<file path="config.mk">
export PLATFORM = asap7
export DESIGN_NAME = alu_mc
export DESIGN_NICKNAME = d
export VERILOG_FILES = /design/src/rtl/alu_mc_pkg.sv /design/src/rtl/alu_mc_iter_muldiv.sv /design/src/rtl/alu_mc.sv
export SDC_FILE = /design/constraint.sdc
export NUM_CORES = 1
export LEC_CHECK = 0
export ABC_AREA = 1
export BUFFER_PORTS_ARGS = -buffer_cell BUFx2_ASAP7_75t_R
export CAP_MARGIN = 20
export CORE_MARGIN = 2
export CORE_UTILIZATION = 25
export CORNER = BC
export DETAILED_ROUTE_END_ITERATION = 10
export PLACE_DENSITY_LB_ADDON = 0.08
export SKIP_CTS_REPAIR_TIMING = 1
export SLEW_MARGIN = 15
export SYNTH_ARGS = -nofsm -noshare
export SYNTH_HDL_FRONTEND = slang
export SYNTH_SLANG_ARGS = --single-unit
</file>
<file path="constraint.sdc">
# times in ps, capacitances in fF
create_clock -name clk -period 690 [get_ports clk]
set_clock_uncertainty 15 [all_clocks]
set_input_delay 69 -clock clk [delete_from_list [all_inputs] [get_ports clk]]
set_output_delay 69 -clock clk [all_outputs]
set_load 0.5 [all_outputs]
</file>
<file path="src/rtl/alu_mc_pkg.sv">
// Shared opcode values, FSM state encoding and helpers for the multi-cycle ALU.
package alu_mc_pkg;
  localparam logic [3:0] OP_ADD  = 4'd0;
  localparam logic [3:0] OP_SUB  = 4'd1;
  localparam logic [3:0] OP_MUL  = 4'd2;
  localparam logic [3:0] OP_DIV  = 4'd3;
  localparam logic [3:0] OP_SHL1 = 4'd4;
  localparam logic [3:0] OP_SHR1 = 4'd5;
  localparam logic [3:0] OP_ROL1 = 4'd6;
  localparam logic [3:0] OP_ROR1 = 4'd7;
  localparam logic [3:0] OP_AND  = 4'd8;
  localparam logic [3:0] OP_OR   = 4'd9;
  localparam logic [3:0] OP_XOR  = 4'd10;
  localparam logic [3:0] OP_NOR  = 4'd11;
  localparam logic [3:0] OP_NAND = 4'd12;
  localparam logic [3:0] OP_XNOR = 4'd13;
  localparam logic [3:0] OP_GT   = 4'd14;
  localparam logic [3:0] OP_EQ   = 4'd15;

  typedef enum logic [1:0] {
    S_IDLE = 2'd0,
    S_BUSY = 2'd1,
    S_DONE = 2'd2
  } state_t;

  function automatic logic is_multi(input logic [3:0] sel);
    return (sel == OP_MUL) || (sel == OP_DIV);
  endfunction
endpackage

</file>
<file path="src/rtl/alu_mc_iter_muldiv.sv">
// Iterative shift-add multiplier / restoring divider sharing one hi:lo register pair.
module alu_iter_muldiv #(
  parameter int DATA_WIDTH = 8
) (
  input  logic                  clk,
  input  logic                  reset,
  input  logic                  start,
  input  logic                  mode,       // 0 = MUL, 1 = DIV
  input  logic [DATA_WIDTH-1:0] a,
  input  logic [DATA_WIDTH-1:0] b,
  output logic                  done,
  output logic [DATA_WIDTH-1:0] result,
  output logic                  hi_nonzero,
  output logic                  div0
);
  localparam int W  = DATA_WIDTH;
  localparam int CW = $clog2(DATA_WIDTH + 1);

  logic [W-1:0]  hi, lo, bv, hi_n, lo_n;
  logic [CW-1:0] cnt;
  logic          mode_r, div0_r;
  logic [W:0]    sum, rs, diff;

  always_comb begin
    hi_n = hi;
    lo_n = lo;
    sum  = {1'b0, hi} + (lo[0] ? {1'b0, bv} : '0);
    rs   = {hi, lo[W-1]};
    diff = rs - {1'b0, bv};
    if (!mode_r) begin
      {hi_n, lo_n} = {sum, lo[W-1:1]};
    end else if (!div0_r) begin
      // Remainder < divisor, so a non-negative difference always fits in W bits.
      if (!diff[W]) begin
        hi_n = diff[W-1:0];
        lo_n = {lo[W-2:0], 1'b1};
      end else begin
        hi_n = rs[W-1:0];
        lo_n = {lo[W-2:0], 1'b0};
      end
    end
  end

  always_ff @(posedge clk) begin
    if (reset) begin
      hi     <= '0;
      lo     <= '0;
      bv     <= '0;
      cnt    <= '0;
      mode_r <= 1'b0;
      div0_r <= 1'b0;
    end else if (start) begin
      hi     <= '0;
      lo     <= a;
      bv     <= b;
      mode_r <= mode;
      div0_r <= (b == '0);
      cnt    <= CW'(DATA_WIDTH);
    end else if (cnt != '0) begin
      hi  <= hi_n;
      lo  <= lo_n;
      cnt <= cnt - CW'(1);
    end
  end

  // Results are taken from the final step's next-state so the caller sees them on that edge.
  assign done       = (cnt == CW'(1));
  assign result     = (mode_r && div0_r) ? '1 : lo_n;
  assign hi_nonzero = !mode_r && (hi_n != '0);
  assign div0       = mode_r && div0_r;
endmodule

</file>
<file path="src/rtl/alu_mc.sv">
// Handshaked multi-cycle ALU: single-cycle ops register in one cycle, MUL/DIV iterate.
module alu_mc
  import alu_mc_pkg::*;
#(
  parameter int DATA_WIDTH = 8,
  parameter int SEL_WIDTH  = 4
) (
  input  logic                  clk,
  input  logic                  reset,
  input  logic [DATA_WIDTH-1:0] A,
  input  logic [DATA_WIDTH-1:0] B,
  input  logic [SEL_WIDTH-1:0]  Sel,
  input  logic                  in_valid,
  output logic                  in_ready,
  output logic [DATA_WIDTH-1:0] Out,
  output logic                  CarryOut,
  output logic                  Zero,
  output logic                  Negative,
  output logic                  Overflow,
  output logic                  DivByZero,
  output logic                  out_valid,
  input  logic                  out_ready
);
  localparam int W   = DATA_WIDTH;
  localparam int MSB = DATA_WIDTH - 1;

  state_t       state;
  logic         accept, md_done, md_hi_nz, md_div0;
  logic [W-1:0] md_res, sc_out;
  logic         sc_c, sc_v;
  logic [W:0]   add_w, sub_w;

  assign in_ready  = !reset && ((state == S_IDLE) || ((state == S_DONE) && out_ready));
  assign accept    = in_valid && in_ready;
  assign out_valid = (state == S_DONE);

  assign add_w = {1'b0, A} + {1'b0, B};
  assign sub_w = {1'b0, A} - {1'b0, B};

  always_comb begin
    sc_out = '0;
    sc_c   = 1'b0;
    sc_v   = 1'b0;
    case (Sel)
      OP_ADD: begin
        sc_out = add_w[W-1:0];
        sc_c   = add_w[W];
        sc_v   = (A[MSB] == B[MSB]) && (add_w[MSB] != A[MSB]);
      end
      OP_SUB: begin
        sc_out = sub_w[W-1:0];
        sc_c   = sub_w[W];  // borrow: set iff A < B
        sc_v   = (A[MSB] != B[MSB]) && (sub_w[MSB] != A[MSB]);
      end
      OP_SHL1: begin sc_out = {A[W-2:0], 1'b0};   sc_c = A[MSB]; end
      OP_SHR1: begin sc_out = {1'b0, A[W-1:1]};   sc_c = A[0];   end
      OP_ROL1: begin sc_out = {A[W-2:0], A[MSB]}; sc_c = A[MSB]; end
      OP_ROR1: begin sc_out = {A[0], A[W-1:1]};   sc_c = A[0];   end
      OP_AND:  sc_out = A & B;
      OP_OR:   sc_out = A | B;
      OP_XOR:  sc_out = A ^ B;
      OP_NOR:  sc_out = ~(A | B);
      OP_NAND: sc_out = ~(A & B);
      OP_XNOR: sc_out = ~(A ^ B);
      OP_GT:   sc_out = {{(W-1){1'b0}}, (A > B)};
      OP_EQ:   sc_out = {{(W-1){1'b0}}, (A == B)};
      default: ;
    endcase
  end

  alu_iter_muldiv #(.DATA_WIDTH(DATA_WIDTH)) u_muldiv (
    .clk        (clk),
    .reset      (reset),
    .start      (accept && is_multi(Sel)),
    .mode       (Sel == OP_DIV),
    .a          (A),
    .b          (B),
    .done       (md_done),
    .result     (md_res),
    .hi_nonzero (md_hi_nz),
    .div0       (md_div0)
  );

  always_ff @(posedge clk) begin
    if (reset) begin
      state     <= S_IDLE;
      Out       <= '0;
      CarryOut  <= 1'b0;
      Zero      <= 1'b0;
      Negative  <= 1'b0;
      Overflow  <= 1'b0;
      DivByZero <= 1'b0;
    end else begin
      case (state)
        S_BUSY: begin
          if (md_done) begin
            state     <= S_DONE;
            Out       <= md_res;
            CarryOut  <= md_hi_nz;
            Zero      <= (md_res == '0);
            Negative  <= md_res[MSB];
            Overflow  <= 1'b0;
            DivByZero <= md_div0;
          end
        end
        default: begin
          if (accept) begin
            if (is_multi(Sel)) begin
              state <= S_BUSY;
            end else begin
              state     <= S_DONE;
              Out       <= sc_out;
              CarryOut  <= sc_c;
              Zero      <= (sc_out == '0);
              Negative  <= sc_out[MSB];
              Overflow  <= sc_v;
              DivByZero <= 1'b0;
            end
          end else if ((state == S_DONE) && out_ready) begin
            state <= S_IDLE;
          end
        end
      endcase
    end
  end
endmodule
</file>
<file path="asap7_excerpts/config.mk">
# Excerpt of asap7/config.mk
# A value set with ?= is a default, which the design's own settings replace.
export DONT_USE_CELLS          = *x1p*_ASAP7* *xp*_ASAP7*
export DONT_USE_CELLS          += SDF* ICG*
export PLACE_DENSITY ?= 0.60
export MIN_ROUTING_LAYER       ?= M2
export MIN_CLK_ROUTING_LAYER   ?= M4
export MAX_ROUTING_LAYER       ?= M7
</file>
<file path="asap7_excerpts/tech.lef">
# Excerpt of asap7/lef/asap7_tech_1x_201209.lef
LAYER M1
  TYPE ROUTING ;
  DIRECTION VERTICAL ;
  PITCH 0.036 ;
  WIDTH 0.018 ;
END M1
LAYER M2
  TYPE ROUTING ;
  DIRECTION HORIZONTAL ;
  WIDTH 0.018 ;
  PITCH 0.045 0.036 ;
END M2
LAYER M3
  TYPE ROUTING ;
  DIRECTION VERTICAL ;
  PITCH 0.036 ;
  WIDTH 0.018 ;
END M3
LAYER M4
  TYPE ROUTING ;
  DIRECTION HORIZONTAL ;
  PITCH 0.048 ;
  WIDTH 0.024 ;
END M4
LAYER M5
  TYPE ROUTING ;
  DIRECTION VERTICAL ;
  PITCH 0.048 ;
  WIDTH 0.024 ;
END M5
LAYER M6
  TYPE ROUTING ;
  DIRECTION HORIZONTAL ;
  PITCH 0.064 ;
  WIDTH 0.032 ;
END M6
LAYER M7
  TYPE ROUTING ;
  DIRECTION VERTICAL ;
  PITCH 0.064 ;
  WIDTH 0.032 ;
  TYPE ROUTING ;
  DIRECTION VERTICAL ;
END M7
# Excerpt of asap7/lef/asap7sc7p5t_28_R_1x_220121a.lef
SITE asap7sc7p5t
  CLASS CORE ;
  SIZE 0.054 BY 0.270 ;
END asap7sc7p5t
</file>
<file path="asap7_excerpts/setRC.tcl">
# Excerpt of asap7/setRC.tcl
# kohm/um and fF/um, for estimates until the routed wires are extracted.
set_layer_rc -layer M2 -resistance 4.62311E-02 -capacitance 1.84542E-01
set_layer_rc -layer M3 -resistance 3.63251E-02 -capacitance 1.53955E-01
set_layer_rc -layer M4 -resistance 2.03083E-02 -capacitance 1.89434E-01
set_layer_rc -layer M5 -resistance 1.93005E-02 -capacitance 1.71593E-01
set_layer_rc -layer M6 -resistance 1.18619E-02 -capacitance 1.76146E-01
set_layer_rc -layer M7 -resistance 1.25311E-02 -capacitance 1.47030E-01
set_wire_rc -signal -resistance 3.23151E-02 -capacitance 1.73323E-01
set_wire_rc -clock -resistance 5.13971E-02 -capacitance 1.44549E-01
</file>
<file path="asap7_excerpts/cells.lib">
/* Excerpt of the cell library that the flow read, with its values unchanged. Cells: for some kinds
   of gate, the type with the most total area after synthesis (run 1). Some cells of the worst setup
   path after synthesis (run 1) are included. Some of that path's arcs have their delay table, with
   only the index points near the path's slews and loads. Where several tables fit an arc's edges,
   the slowest sets its delay; tables that set no delay on this path are left out. Units and nominal
   conditions, the same in each file, are given once. Everything else is left out. */
/* asap7/lib/NLDM/asap7sc7p5t_AO_RVT_FF_nldm_211120.lib.gz */
library (asap7sc7p5t_AO_RVT_FF_nldm_211120) {
  delay_model : table_lookup;
  capacitive_load_unit (1,ff);
  leakage_power_unit : "1pW";
  time_unit : "1ps";
  voltage_unit : "1V";
  nom_temperature : 0;
  nom_voltage : 0.77;
  operating_conditions (PVT_0P77V_0C) {
    process : 1;
    temperature : 0;
    voltage : 0.77;
  }
  lu_table_template (delay_template_7x7_x1) {
    variable_1 : input_net_transition;
    variable_2 : total_output_net_capacitance;
  }
  cell (AOI21x1_ASAP7_75t_R) {
    area : 0.11664;
    pin (Y) {
      direction : output;
      function : "(!A1 * !B) + (!A2 * !B)";
      timing () {
        related_pin : "A2";
        timing_sense : negative_unate;
        timing_type : combinational;
        cell_fall (delay_template_7x7_x1) {
          index_1 ("10, 20");
          index_2 ("0.72, 1.44");
          values ( \
            "6.92913, 8.51255", \
            "8.257, 10.0469" \
          );
        }
      }
    }
    pin (A1) {
      direction : input;
      capacitance : 1.23979;
    }
    pin (A2) {
      direction : input;
      capacitance : 1.08977;
    }
    pin (B) {
      direction : input;
      capacitance : 1.24162;
    }
  }
}
/* asap7/lib/NLDM/asap7sc7p5t_INVBUF_RVT_FF_nldm_220122.lib.gz */
library (asap7sc7p5t_INVBUF_RVT_FF_nldm_211120) {
  lu_table_template (delay_template_7x7_x1) {
    variable_1 : input_net_transition;
    variable_2 : total_output_net_capacitance;
  }
  cell (BUFx2_ASAP7_75t_R) {
    area : 0.0729;
    pin (Y) {
      direction : output;
      function : "A";
      timing () {
        related_pin : "A";
        timing_sense : positive_unate;
        timing_type : combinational;
        cell_fall (delay_template_7x7_x1) {
          index_1 ("5, 10, 20");
          index_2 ("2.88, 5.76");
          values ( \
            "15.6055, 19.421", \
            "17.2451, 21.0313", \
            "20.3794, 24.1683" \
          );
        }
      }
    }
    pin (A) {
      direction : input;
      capacitance : 0.577042;
    }
  }
  cell (INVx1_ASAP7_75t_R) {
    area : 0.04374;
    leakage_power () {
      value : 32.6162;
    }
    pin (Y) {
      direction : output;
      function : "!A";
      timing () {
        related_pin : "A";
        timing_sense : negative_unate;
        timing_type : combinational;
        cell_rise (delay_template_7x7_x1) {
          index_1 ("10, 20, 40");
          index_2 ("1.44, 2.88, 5.76");
          values ( \
            "8.77241, 12.5882, 20.1878", \
            "11.5546, 16.0743, 23.6779", \
            "15.3862, 21.4407, 30.6086" \
          );
        }
      }
    }
    pin (A) {
      direction : input;
      capacitance : 0.683716;
    }
  }
}
/* asap7/lib/NLDM/asap7sc7p5t_SIMPLE_RVT_FF_nldm_211120.lib.gz */
library (asap7sc7p5t_SIMPLE_RVT_FF_nldm_250407) {
  lu_table_template (delay_template_7x7) {
    variable_1 : input_net_transition;
    variable_2 : total_output_net_capacitance;
  }
  cell (FAx1_ASAP7_75t_R) {
    area : 0.20412;
    pin (CON) {
      direction : output;
      function : "(!A * !B) + (!A * !CI) + (!B * !CI)";
      timing () {
        related_pin : "A";
        timing_sense : negative_unate;
        timing_type : combinational;
        when : "(!B * CI)";
        cell_fall (delay_template_7x7) {
          index_1 ("20, 40");
          index_2 ("0.72, 1.44, 2.88");
          values ( \
            "14.2631, 17.4043, 23.3177", \
            "16.9753, 20.5431, 27.0434" \
          );
        }
      }
      timing () {
        related_pin : "CI";
        timing_sense : negative_unate;
        timing_type : combinational;
        when : "(A * !B)";
        cell_fall (delay_template_7x7) {
          index_1 ("10, 20, 40");
          index_2 ("0.72, 1.44");
          values ( \
            "12.4386, 15.5025", \
            "15.3452, 18.5059", \
            "19.2568, 23.4233" \
          );
        }
      }
    }
    pin (SN) {
      direction : output;
      function : "(A * B * !CI) + (A * !B * CI) + (!A * B * CI) + (!A * !B * !CI)";
    }
    pin (A) {
      direction : input;
      capacitance : 2.04328;
    }
    pin (B) {
      direction : input;
      capacitance : 2.24198;
    }
    pin (CI) {
      direction : input;
      capacitance : 1.65129;
    }
  }
  cell (NAND2x1_ASAP7_75t_R) {
    area : 0.08748;
    cell_leakage_power : 73.0228;
    leakage_power () {
      value : 73.0228;
    }
    pin (Y) {
      direction : output;
      function : "(!A) + (!B)";
      timing () {
        related_pin : "A";
        timing_sense : negative_unate;
        timing_type : combinational;
        cell_fall (delay_template_7x7) {
          index_1 ("10, 20, 40");
          index_2 ("0.72, 1.44");
          values ( \
            "6.52672, 8.19198", \
            "7.63134, 9.55224", \
            "8.94421, 11.3913" \
          );
        }
      }
    }
    pin (A) {
      direction : input;
      capacitance : 1.07898;
    }
    pin (B) {
      direction : input;
      capacitance : 1.08055;
    }
  }
  cell (NOR2x1_ASAP7_75t_R) {
    area : 0.08748;
    cell_leakage_power : 45.8729;
    leakage_power () {
      value : 45.8729;
    }
    pin (Y) {
      direction : output;
      function : "(!A * !B)";
    }
    pin (A) {
      direction : input;
      capacitance : 1.08944;
    }
    pin (B) {
      direction : input;
      capacitance : 1.10419;
    }
  }
  cell (NOR3x1_ASAP7_75t_R) {
    area : 0.16038;
    pin (Y) {
      direction : output;
      function : "(!A * !B * !C)";
      timing () {
        related_pin : "C";
        timing_sense : negative_unate;
        timing_type : combinational;
        cell_rise (delay_template_7x7) {
          index_1 ("10, 20, 40");
          index_2 ("0.72, 1.44");
          values ( \
            "9.84911, 11.7959", \
            "11.361, 13.5106", \
            "13.2772, 15.7221" \
          );
        }
      }
    }
    pin (A) {
      direction : input;
      capacitance : 1.43523;
    }
    pin (B) {
      direction : input;
      capacitance : 1.39649;
    }
    pin (C) {
      direction : input;
      capacitance : 1.3572;
    }
  }
}
/* asap7/lib/NLDM/asap7sc7p5t_SEQ_RVT_FF_nldm_220123.lib */
library (asap7sc7p5t_SEQ_RVT_FF_nldm_220123) {
  cell (DFFHQNx1_ASAP7_75t_R) {
    area : 0.2916;
    leakage_power () {
      value : 150.698;
    }
    pin (QN) {
      direction : output;
      function : "IQN";
    }
    pin (CLK) {
      direction : input;
      capacitance : 0.52201;
    }
    pin (D) {
      direction : input;
      capacitance : 0.62135;
    }
    ff (IQN,IQNN) {
      clocked_on : "CLK";
      next_state : "!D";
    }
  }
}
</file>
## Word level (Yosys, flattened, before mapping)

Index checks and enable logic that the tools add are counted.

| storage, ports and cells | value |
|---|---|
| register bits | 45 |
| input bits | 24 |
| logic and storage cells | 122 |

| operators by class | value |
|---|---|
| add/sub/neg operators | 5 |
| $lt $le $gt $ge | 1 |
| equality and inequality tests | 25 |
| multiplexer cells | 44 |
| bitwise logic cells | 6 |
| reduce and logical (&&, ||, !) cells | 27 |

Operators by type and width:

| kind | count |
|---|---|
| $pmux 8 s14 | 1 |
| $mux 8 | 13 |
| $eq 4x4->1 const B | 8 |
| $logic_not 8->1 | 3 |
| $not 8->8 | 3 |
| $mux 1 | 21 |
| $eq 4x3->1 const B | 4 |
| $mux 2 | 5 |
| $add 8x8->9 | 1 |
| $add 8x9->9 | 1 |
| $sub 8x8->9 | 1 |
| $sub 9x8->9 | 1 |
| $and 8x8->8 | 1 |
| $eq 4x1->1 const B | 2 |
| $eq 4x2->1 const B | 2 |
| $eq 8x8->1 | 1 |
| $gt 8x8->1 | 1 |
| $logic_and 1x1->1 | 8 |
| $mux 4 | 2 |
| $or 8x8->8 | 1 |
| $reduce_bool 8->1 | 1 |
| $xor 8x8->8 | 1 |
| $reduce_or 2->1 | 3 |
| $logic_not 4->1 | 1 |
| other kinds (17) | 22 |

## Longest topological paths before layout

Gate-level depths: netlist (run 1).

| depth | value |
|---|---|
| depth in word-level cells | 8 |
| depth in mapped cells | 20 |
| mapped depth without buffers | 19 |

## Modules after synthesis

Synthesis (run 1) repeated with hierarchy kept, for this count alone.

| second synthesis, totals | value |
|---|---|
| cell total of the unflattened synthesis | 743 |
| area, all modules | 82.362 um2 |

By module, submodules not included:

| module | instances | cells each | area each (um2) |
|---|---|---|---|
| alu_mc | 1 | 398 | 42.180 |
| alu_iter_muldiv | 1 | 345 | 40.182 |

## Worst setup path after synthesis (run 1)

No wires, ideal clock.

| timing path | value |
|---|---|
| kind | input port to flip-flop |
| from | input A[1] |
| to | register Zero |
| library setup time | 15.4 ps |
| arrival | 336.2 ps |
| data required time | 659.6 ps |
| slack | 323.4 ps |
| stages on the path | 20 |
| buffers on the path | 2 |
| cells stage by stage | BUFx2 -> INVx1 -> FAx1 -> INVx1 -> FAx1 -> INVx1 -> NAND2x1 -> AO21x1 -> AO21x1 -> AO21x1 -> BUFx2 -> FAx1 -> INVx1 -> NAND2x1 -> AOI21x1 -> AOI21x1 -> NAND2x1 -> NOR3x1 -> AOI21x1 -> AOI21x1 |

| between the ends | value |
|---|---|
| longest elaborated chain between the ends | 7 |

RTL lines:

| what | line | RTL |
|---|---|---|
| start: declaration | alu_mc.sv:10 | `input logic [DATA_WIDTH-1:0] A,` |
| branches (longest 2 deep; another with $sub 8x8->9) | -- |  |
| $pmux 8 s14 * | alu_mc.sv:44 | `case (Sel)` |
| $logic_not 8->1 * | alu_mc.sv:114 | `Zero <= (sc_out == '0);` |
| $mux 1 * | alu_mc.sv:108 | `if (is_multi(Sel)) begin` |
| $mux 1 * | alu_mc.sv:107 | `if (accept) begin` |
| $mux 1 * | alu_mc.sv:94 | `case (state)` |
| end signal: assignment | alu_mc.sv:100 | `Zero <= (md_res == '0);` |
| end signal: assignment | alu_mc.sv:114 |  |
| end: declaration | alu_mc.sv:17 | `output logic Zero,` |

Mark *: on every way between the ends. The select of a mux whose other input is x is not followed.
A chain may end at the register's enable or synchronous reset.

## Final worst setup path (run 1)

| timing path | value |
|---|---|
| from | register u_muldiv.lo[0] |
| to | register CarryOut |

| between the ends | value |
|---|---|
| longest elaborated chain between the ends | 7 |

RTL lines:

| what | line | RTL |
|---|---|---|
| start: declaration | alu_mc_iter_muldiv.sv:19 | `logic [W-1:0] hi, lo, bv, hi_n, lo_n;` |
| start signal: assignment | alu_mc_iter_muldiv.sv:61 | `lo <= lo_n;` |
| $mux 8 | alu_mc_iter_muldiv.sv:27 | `sum = {1'b0, hi} + (lo[0] ? {1'b0, bv} : '0);` |
| $add 8x9->9 | alu_mc_iter_muldiv.sv:27 |  |
| $mux 8 | alu_mc_iter_muldiv.sv:30 | `if (!mode_r) begin` |
| $reduce_bool 8->1 | alu_mc_iter_muldiv.sv:69 | `assign hi_nonzero = !mode_r && (hi_n != '0);` |
| $logic_and 1x1->1 | alu_mc_iter_muldiv.sv:69 |  |
| $mux 1 | alu_mc.sv:96 | `if (md_done) begin` |
| $mux 1 | alu_mc.sv:94 |  |
| end signal: assignment | alu_mc.sv:99 | `CarryOut <= md_hi_nz;` |
| end: declaration | alu_mc.sv:16 | `output logic CarryOut,` |

No other way between the ends. The select of a mux whose other input is x is not followed.

## The excerpt's cells in the synthesized netlist (run 1)

Cells by type:

| cell type | count | area of all instances (um2) |
|---|---|---|
| DFFHQNx1 | 44 | 12.830 |
| NOR2x1 | 82 | 7.173 |
| NAND2x1 | 81 | 7.086 |
| INVx1 | 113 | 4.943 |
| AOI21x1 | 36 | 4.199 |
| FAx1 | 10 | 2.041 |
| BUFx2 | 19 | 1.385 |
| NOR3x1 | 2 | 0.321 |
| types not in the excerpt (32) | 307 | 33.884 |
| total | 694 | 73.862 |

## Worst setup path after synthesis (run 1), arc by arc

No wires, ideal clock.

| launch | value |
|---|---|
| kind | input port to flip-flop |
| arrival at the input port | 69.0 ps |

Arcs:

| cell type | pins | edges | input transition (ps) | fanout | load (fF) | cell delay (ps) | output arrival (ps) |
|---|---|---|---|---|---|---|---|
| BUFx2 | A->Y | fall->fall | 0.0 | 6 | 4.62 | 16.3 | 85.3 |
| INVx1 | A->Y | fall->rise | 14.5 | 3 | 4.46 | 18.3 | 103.6 |
| FAx1 | A->CON | rise->fall | 29.0 | 1 | 0.68 | 15.3 | 118.9 |
| INVx1 | A->Y | fall->rise | 20.5 | 1 | 1.65 | 12.3 | 131.3 |
| FAx1 | CI->CON | rise->fall | 15.1 | 1 | 0.68 | 13.8 | 145.0 |
| INVx1 | A->Y | fall->rise | 22.4 | 2 | 2.73 | 16.2 | 161.3 |
| NAND2x1 | A->Y | rise->fall | 21.1 | 1 | 0.63 | 7.5 | 168.7 |
| AO21x1 | A2->Y | fall->fall | 9.2 | 3 | 2.35 | 19.2 | 187.9 |
| AO21x1 | A1->Y | fall->fall | 14.8 | 1 | 0.61 | 16.8 | 204.8 |
| AO21x1 | A1->Y | fall->fall | 7.0 | 1 | 0.58 | 14.4 | 219.2 |
| BUFx2 | A->Y | fall->fall | 6.5 | 3 | 3.73 | 17.2 | 236.4 |
| FAx1 | CI->CON | fall->rise | 12.4 | 2 | 1.20 | 18.3 | 254.7 |
| INVx1 | A->Y | rise->fall | 32.0 | 1 | 1.05 | 10.1 | 264.7 |
| NAND2x1 | A->Y | fall->rise | 12.4 | 1 | 1.22 | 11.5 | 276.3 |
| AOI21x1 | A1->Y | rise->fall | 13.6 | 1 | 1.24 | 9.6 | 285.9 |
| AOI21x1 | A1->Y | fall->rise | 11.9 | 2 | 2.16 | 12.4 | 298.3 |
| NAND2x1 | B->Y | rise->fall | 18.5 | 1 | 1.36 | 9.4 | 307.7 |
| NOR3x1 | C->Y | fall->rise | 12.1 | 1 | 1.09 | 11.2 | 318.9 |
| AOI21x1 | A2->Y | rise->fall | 15.1 | 1 | 1.09 | 8.5 | 327.3 |
| AOI21x1 | A2->Y | fall->rise | 11.9 | 1 | 0.62 | 8.8 | 336.2 |

| end of the path | value |
|---|---|
| arrival | 336.2 ps |
| data required time | 659.6 ps |
| slack | 323.4 ps |

==> results of run 1 <==
synth_stat cells, types with 4 or more instances:
library cell	number
OAI21x1	38
AOI211x1	4
BUFx2	19
AO21x1	48
NAND3x1	10
OA21x2	41
XOR2x2	18
XNOR2x2	5
AND2x2	41
AOI21x1	36
INVx2	8
OAI22x1	6
NOR2x1	82
AND3x1	19
FAx1	10
OA211x2	6
INVx1	113
AOI22x1	8
DFFHQNx1	44
AO32x1	12
NAND2x1	81
AO22x1	11
layout make-up:
class / instances / area, sq um
flip-flops and latches: 44 / 12.8
well taps: 126 / 3.67
clock buffers: 7 / 1.39
clock inverters: 1 / 0.102
inverters: 125 / 5.72
repair buffers: 38 / 2.77
fillers: 1417 / 211
multi-input cells: 500 / 53.3
how the worst min path moves through the flow:
stage                            to  slack (ps)  depth (start not counted)
CTS                  u_muldiv.bv[7]          27                          2
floorplan           u_muldiv.cnt[0]          28                          1
detailed placement  u_muldiv.cnt[0]          30                          1
global placement             Out[6]          30                          2
global route         u_muldiv.bv[7]          27                          2
finish               u_muldiv.bv[7]          29                          2
worst register-to-register path, stage delays in order (launching register included):
cell	delay (ps)
DFFHQNx1	64
INVx1	35
NAND2x1	24
FAx1	36
FAx1	40
INVx1	19
AO21x1	20
XOR2x2	24
AOI21x1	8
OAI21x1	12
NOR2x1	12
NAND2x1	13
OAI21x1	10
AOI21x1	10
logic make-up after synthesis:
| group | Yosys count |
|---|---|
| AND/OR/NAND/NOR | 251 |
| AO/OA/AOI/OAI | 215 |
| buffers and inverters | 150 |
| flip-flops | 44 |
| XOR/XNOR | 24 |
| adder cells (fa/ha/maj) | 10 |
state kept, by name (all words and copies together), names as in the netlist:
name	flops
u_muldiv.hi	8
Out	8
DivByZero	1
u_muldiv.mode_r	1
Overflow	1
CarryOut	1
state	2
u_muldiv.lo	8
u_muldiv.bv	8
u_muldiv.div0_r	1
Zero	1
u_muldiv.cnt	4
power by group:
part	switching, W	internal [W]
combinational	0.000178	0.000116
clock	0.0000388	0.0000571
sequential	0.0000126	0.000114
total	0.000230	0.000287
metrics by stage:
stage	cell area, sq um	utilization [%]	total power [W]	hold WS, ps
final	79.8	27.4	0.000516	28.6
after global routing	79.8	27.4	0.000536	26.9
after CTS	79.8	27.4	0.000521	27.2
after detailed placement	78.3	26.9	0.000427	29.7
after global placement	78.3	26.9	0.000427	30.3
after floorplan	73.9	-	0.000388	27.6
layer usage:
| layer | GRT usage (%) | part of all wire, % | vias up |
|---|---|---|---|
| M7 | 0 | 0 | - |
| M6 | 0 | 0 | 0 |
| M5 | 1.24 | 1.9 | 0 |
| M4 | 1.27 | 5.2 | 29 |
| M3 | 12.2 | 51 | 209 |
| M2 | 12.9 | 42 | 3156 |
| M1 | - | - | 2282 |
placed cells by master, fill, tap and decap left out, types with 3 or more instances in the layout:
cell	instances
AO21x1	48
NAND3x1	10
NAND2x1	81
AND3x1	19
OAI21x1	38
FAx1	10
INVx3	3
OA211x2	6
BUFx2	38
OA22x2	3
DFFHQNx1	44
AOI22x1	8
INVx1	113
XOR2x2	18
AND4x1	3
AND2x2	41
AO32x1	12
NOR2x2	3
OR5x1	3
OA21x2	41
XNOR2x2	5
INVx2	8
AOI21x1	36
NOR2x1	82
OAI22x1	6
BUFx4	5
AOI211x1	4
AO22x1	11
==> flow_summary.ini, run 1 <==
[synthesis]
synthSimpleGateAreaFrac_pct = 31.6
synth_cell_types = 40
syn_avg_cell_area_sq_um = 0.106
synth_comb_area_leader = compound AO/OA/AOI/OAI gates
synth_compound_area_share_pct = 32.5
synth.cell_area_sq_um = 73.9
synth_nets = 728
yosysSeqAreaShare_pct = 17.4
netlist_top_cells_area = DFFHQNx1 (17%), NOR2x1 (9.7%), NAND2x1 (9.6%), INVx1 (6.7%), OAI21x1 (6.0%)
synthArstFlopShare_pct = 0
synth_top_area_share_pct = 17.4
synth_flop_cell = DFFHQNx1
netlist_instances = 694
ys_seq_elements = 44
synth_largest_area_cell = DFFHQNx1
synth-xor-area-share_pct = 5.23
yosysWarnings = 1
synthAdderAreaFrac_pct = 2.76

[worst_setup_path]
cp-end-kind = register
required_ps = 710
critPathBufInv = 2
reg2regPathDepth = 13
slowest_delay_ps = 64
path_cells = INVx1, NAND2x1, FAx1, FAx1, INVx1, AO21x1, XOR2x2, AOI21x1, OAI21x1, NOR2x1, NAND2x1, OAI21x1, AOI21x1
r2r-start = u_muldiv.lo[0]
startpoint = u_muldiv.lo[0]
crit_type = register to register
r2r_setup_slack_ps = 340
worst-path-max-fanout = 7
cp_slowest_cell = DFFHQNx1
crit_arrival_ps = 371
cp_top_family = adder cells
path_depth = 13
cp-start-kind = register
rr_endpoint = CarryOut
critPathCapture = CarryOut

[final_layout]
antenna_cells = 0
syn_to_final_growth_pct = 7.99
nets = 748
layout-drive-gt1-share_pct = 25.0
layoutNonFillerInstCount = 841

[cts]
cts_tree = done
root_buffer = BUFx4
htreeDepth = 2
clockBufferDepth = 2
cts_buffers = 5
clk_latency_ps = 46
clk_pin_slew_ps = 23
cts_sinks = 44

[place]
dp_hpwl_um = 1810
pre_cts_ws_ps = 297
dp_cells = 833
port_buffers = 38
gp_congestion = 0.597

[sta]
fin_crit_ps = 350
final_max_slew_viol_count = 0
timing.final.crit_share_pct = 50.8
tns_ps = 0
worst_slew_pin_slew_ps = 127
rsz0062_at_grt = false
hold_violations = 0
max_freq_mhz = 2850
finalSetupViolations = 0
relSlewSlack_pct = 60.4
worst_slack_ps = 340

[global_route]
grt_usage_pct = 5.76
grt_max_degree = 22
grt_pass1_vias = 5362
grt-ovfl-total = 0
grt_pass1_wl_um = 3220

[detailed_routing]
num_vias = 5676
drtIter0Drc = 98
viasPerCell = 6.75
ant_nets = 0
routed_wl_um = 2170
wl_per_cell_um = 2.58
dr.pass1.iters = 4
wl_m4_um = 113
wl_m2_um = 909
wl_m3_um = 1110
drcViolationCount = 0

[floorplan]
die_y_um = 21.2
rows = 63
io_pins = 39
initial_core_util_pct = 25.4
die_w_um = 21.2
die-area_sq_um = 449
fp.coreArea_sq_um = 291

[worst_hold_path]
min_from = B[7]
hp-class = primary input to register

[power_and_ir_drop]
power.density_nw_per_um2 = 6470
ir_worst_vdd_mv = 1.45
p_leak_nw = 52.4

[job]
cap_viol_max_count = 0

[status]
outcome = completed
Power figures use the tool's default switching activity.
==> run 2, diff against run 1 <==
clock period = 320 ps   (was 690 ps; I/O delays follow)
==> run 2 against run 1 <==
Critical endpoint unchanged. Via count rose by 5.6%. Sequential power increased by 120%. Design area is 3.9% higher. Worst setup slack worse by 320 ps. Die area unchanged. Combinational power is 120% higher. Total power rose by 120%. Register-to-register slack got worse by 320 ps. Maximum frequency increased by 16%.
==> flow_summary.ini, run 2 (synthesis gave the netlist of run 1 again) <==
[detailed_routing]
num_vias = 5993
ant_nets = 0
routed_wl_um = 2200
viasPerCell = 6.83
dr.pass1.iters = 3
drcViolationCount = 0
drtIter0Drc = 113
wl_per_cell_um = 2.50

[worst_setup_path]
required_ps = 340
worst-path-max-fanout = 4
slowest_delay_ps = 51
crit_arrival_ps = 323
cp-start-kind = register
cp_slowest_cell = DFFHQNx1
crit_type = register to register
path_cells = NOR2x1, NAND2x1, FAx1, BUFx3, NOR2x1, AOI21x1, OAI21x1, OAI21x1, NAND2x1, NAND2x1, AOI21x1, OAI21x1, NOR2x1, NAND2x1, OAI21x1, AOI21x1
cp-end-kind = register

[cts]
htreeDepth = 2
clk_latency_ps = 45
clockBufferDepth = 2
cts_tree = done
root_buffer = BUFx4
cts_buffers = 5
clk_pin_slew_ps = 22
cts_sinks = 44

[sta]
worst_slew_pin_slew_ps = 69.5
relSlewSlack_pct = 78.3
timing.final.crit_share_pct = 94.8
rsz0062_at_grt = false
fin_crit_ps = 303
max_freq_mhz = 3300
final_max_slew_viol_count = 0
finalSetupViolations = 0
hold_violations = 0
worst_slack_ps = 16.7

[final_layout]
layout_commonest_cell = INVx1
utilization_pct = 28.5
layout-drive-gt1-share_pct = 28.8
nets = 784
final_cell_mix = INVx1 (112), NOR2x1 (82), NAND2x1 (81)
layoutNonFillerInstCount = 877
antenna_cells = 0
syn_to_final_growth_pct = 12.3

[place]
gp_congestion = 0.570
dp_hpwl_um = 1840
pre_cts_ws_ps = -2.75
dp_cells = 866
port_buffers = 38

[global_route]
grt_pass1_vias = 5647
grt_pass1_wl_um = 3310
grt_usage_pct = 5.85
grt_max_degree = 21
grt-ovfl-total = 0

[floorplan]
io_pins = 39
rows = 63
die_w_um = 21.2
initial_core_util_pct = 25.4
fp.coreArea_sq_um = 291
die-area_sq_um = 449
die_y_um = 21.2

[power_and_ir_drop]
p_sw_share_pct = 43.7
finalPower_w = 0.00113
ir_worst_vdd_mv = 5.40
p_switching_w = 0.000495
p_comb_share_pct = 57.7
p_clk_share_pct = 18.4
seqPwrFrac_pct = 23.9
internal-power_w = 0.000638
power.density_nw_per_um2 = 13700
p_leak_nw = 55.5

[job]
cap_viol_max_count = 0

[worst_hold_path]
hp-class = primary input to register

[status]
outcome = completed
[run 2: cell count changes in the layout (fill, tap and decap cells not counted)]
cell,previous run,this run
BUFx3,0,33
BUFx2,38,41
BUFx4f,0,1
INVx1,113,112
INVx3,3,4
INVx5,1,0
[run 2: critical path, delay by kind of cell, from the launching register on]
| family | cells | cell delay, ps |
|---|---|---|
| fa+ha+maj | 1 | 37 |
| compound gates | 7 | 75 |
| buf+inv | 1 | 24 |
| flops | 1 | 51 |
| simple gates | 7 | 88 |
[run 2: stage by stage]
| stage | setup TNS (ps) | hold slack, ps | instance area, sq um |
|---|---|---|---|
| after floorplan | 0 | 21.8 | 73.9 |
| after global placement | -1.23 | 30.0 | 81.2 |
| after detailed placement | -5.50 | 30.0 | 81.2 |
| after CTS | 0 | -7.53 | 82.7 |
| after global routing | 0 | 3.03 | 82.9 |
| final | 0 | 2.36 | 82.9 |
[run 2: power by group through the flow]
stage,Clock [W],Combinational (W),Sequential (W)
floorplan,0,0.000562,0.000277
global placement,0,0.000658,0.000280
detailed placement,0,0.000656,0.000280
CTS,0.000209,0.000658,0.000271
global route,0.000216,0.000684,0.000273
finish,0.000209,0.000653,0.000271
[run 2: worst paths after layout]
check	start	end	slack, ps	cells past startpoint
hold / removal	reset	CarryOut	2	3
hold reg to reg	u_muldiv.cnt[0]	u_muldiv.cnt[0]	31	1
setup / recovery	u_muldiv.bv[0]	CarryOut	17	16
setup reg to reg	u_muldiv.bv[0]	CarryOut	17	16
[run 2: layer usage]
| metal | wire length (um) | vias to the layer above | global-route usage [%] |
|---|---|---|---|
| M7 | 0 | - | 0 |
| M6 | 0 | 0 | 0 |
| M1 | - | 2355 | - |
| M3 | 1090 | 264 | 12.2 |
| M5 | 40 | 0 | 1.04 |
| M4 | 140 | 24 | 1.10 |
| M2 | 927 | 3350 | 13.8 |
[run 2: cell type report]
type                            count  area, sq um
Tap cell                          126         3.67
Multi-Input combinational cell    500         53.3
Sequential cell                    44         12.8
Clock buffer                        8         1.50
Timing Repair Buffer               74         5.88
Inverter                          125         5.74
Fill cell                        1416          208
==> run 3, diff against run 2 <==
BUFFER_PORTS_ARGS = unset   (was -buffer_cell BUFx2_ASAP7_75t_R)
DONT_BUFFER_PORTS = 1   (was unset)
==> run 3 against run 2 <==
The flow now finishes with violations (hold timing). Largest cell class unchanged. Largest power group unchanged. Non-clock buffer count shrank 30. Routed wire length grew 1.1%. Worst hold slack lost 3.3 ps. Critical path depth shrank 3. Design area shrank 3.7%.
==> flow_summary.ini, run 3 (synthesis gave the netlist of run 1 again) <==
[place]
dp_hpwl_um = 1840
gp_congestion = 0.554
port_buffers = 0
placed_area_sq_um = 77.3

[power_and_ir_drop]
ir_worst_vdd_mv = 2.75
p_leak_nw = 53.0
finalPower_w = 0.00103
power.density_nw_per_um2 = 12900

[final_layout]
nFillCells = 1416
layout-drive-gt1-share_pct = 25.8
layout_commonest_cell = INVx1
antenna_cells = 0
final_cell_mix = INVx1 (112), NOR2x1 (82), NAND2x1 (81)
stdcell_area_sq_um = 79.8
nets = 754
syn_to_final_growth_pct = 8.09

[worst_setup_path]
path_cells = NOR2x1, FAx1, INVx1, NOR2x1, OAI21x1, OAI21x1, XOR2x2, AND2x4, OAI21x1, NOR2x1, NAND2x1, OAI21x1, AOI21x1
cp_top_family = simple AND/OR/NAND/NOR gates
critPathMostFrequentCell = OAI21x1
r2r-start = u_muldiv.bv[0]
reg2regPathDepth = 13
slowest_delay_ps = 51
worst-path-max-fanout = 10
crit_type = register to register
rr_endpoint = CarryOut
cp_slowest_cell = DFFHQNx1
cp-start-kind = register
cp-end-kind = register
required_ps = 339
crit_arrival_ps = 314
critPathBufInv = 1
r2r_setup_slack_ps = 25

[worst_hold_path]
hp-class = primary input to register
worstHoldPathCells = 4
min_to = Zero
min_from = Sel[1]

[detailed_routing]
ant_nets = 0
drtIter0Drc = 67
num_vias = 5942
viasPerCell = 7.02
dr.pass1.iters = 4
drcViolationCount = 0
wl_per_cell_um = 2.62
routed_wl_um = 2220

[floorplan]
die-area_sq_um = 449
io_pins = 39
rows = 63
die_y_um = 21.2
die_w_um = 21.2
initial_core_util_pct = 25.4
fp.coreArea_sq_um = 291

[cts]
cts_sinks = 44
htreeDepth = 2
clockBufferDepth = 2
cts_buffers = 5
clk_pin_slew_ps = 22
cts_tree = done
clk_latency_ps = 45
root_buffer = BUFx4

[global_route]
grt_usage_pct = 5.82
grt_max_degree = 21
grt_pass1_wl_um = 3240
grt-ovfl-total = 0
grt_pass1_vias = 5472

[job]
cap_viol_max_count = 0

[status]
violations = hold timing
outcome = complete, but fails checks

[sta]
max_freq_mhz = 3390
worst_slew_pin_slew_ps = 71.0
hold_violations = 1
tns_ps = 0
relSlewSlack_pct = 77.8
final_max_slew_viol_count = 0
rsz0062_at_grt = false
timing.final.crit_share_pct = 92.2
whs_ps = -0.895
finalSetupViolations = 0
fin_crit_ps = 295
==> run 3: cell types whose count changed in the layout (fill, tap and decap cells not counted) <==
cell,before,now
BUFx2,41,24
BUFx3,33,20
BUFx24,2,0
INVx3,4,5
INVx5,0,1
==> run 3: layout make-up <==
| class | count | area [sq um] | share of cell area, % |
|---|---|---|---|
| multi-input combinational | 500 | 53.3 | 66.7 |
| sequential | 44 | 12.8 | 16.1 |
| inverter | 125 | 5.74 | 7.20 |
| tap | 126 | 3.67 | 4.60 |
| timing repair buffer | 44 | 3.50 | 4.38 |
| clock buffer | 6 | 0.627 | 0.785 |
| clock inverter | 2 | 0.175 | 0.219 |
==> run 3: metrics by stage <==
step,hold slack (ps),util (%),setup WS (ps),instances
3_5_place_dp,14.5,26.5,10.0,815
2_1_floorplan,21.8,-,0.191,694
4_1_cts,-36.5,26.8,25.5,823
3_3_place_gp,14.6,26.5,10.4,815
6_report,-0.895,27.4,25.0,847
5_1_grt,0.266,27.4,9.55,847
==> run 3: power breakdown <==
group | total [W] | internal (W) | leakage [nW] | switching (W)
combinational | 0.000631 | 0.000256 | 45.2 | 0.000375
sequential | 0.000271 | 0.000246 | 7.20 | 0.0000253
clock | 0.000128 | 0.0000496 | 0.598 | 0.0000788
==> run 3: how the worst max path moves through the flow <==
stage               cells after the start        to  slack [ps]            from
floorplan                              20      Zero         0.2            A[1]
global placement                       15      Zero          10            A[2]
detailed placement                     19      Zero          10            B[0]
CTS                                    13  CarryOut          25  u_muldiv.bv[0]
global route                           16  CarryOut          10  u_muldiv.bv[0]
finish                                 13  CarryOut          25  u_muldiv.bv[0]
==> run 3: metal layers <==
metal | track usage [%] | wire length, um | vias up
M5 | 1.14 | 50 | 0
M2 | 12.9 | 886 | 3325
M6 | 0 | 0 | 0
M3 | 12.3 | 1100 | 292
M7 | 0 | 0 | -
M1 | - | - | 2294
M4 | 1.69 | 179 | 31
==> run 3: worst register-to-register path, stage by stage, from the launching register on <==
cell	delay (ps)
DFFHQNx1	51
NOR2x1	22
FAx1	20
INVx1	15
NOR2x1	11
OAI21x1	13
OAI21x1	18
XOR2x2	40
AND2x4	26
OAI21x1	13
NOR2x1	13
NAND2x1	10
OAI21x1	9
AOI21x1	9
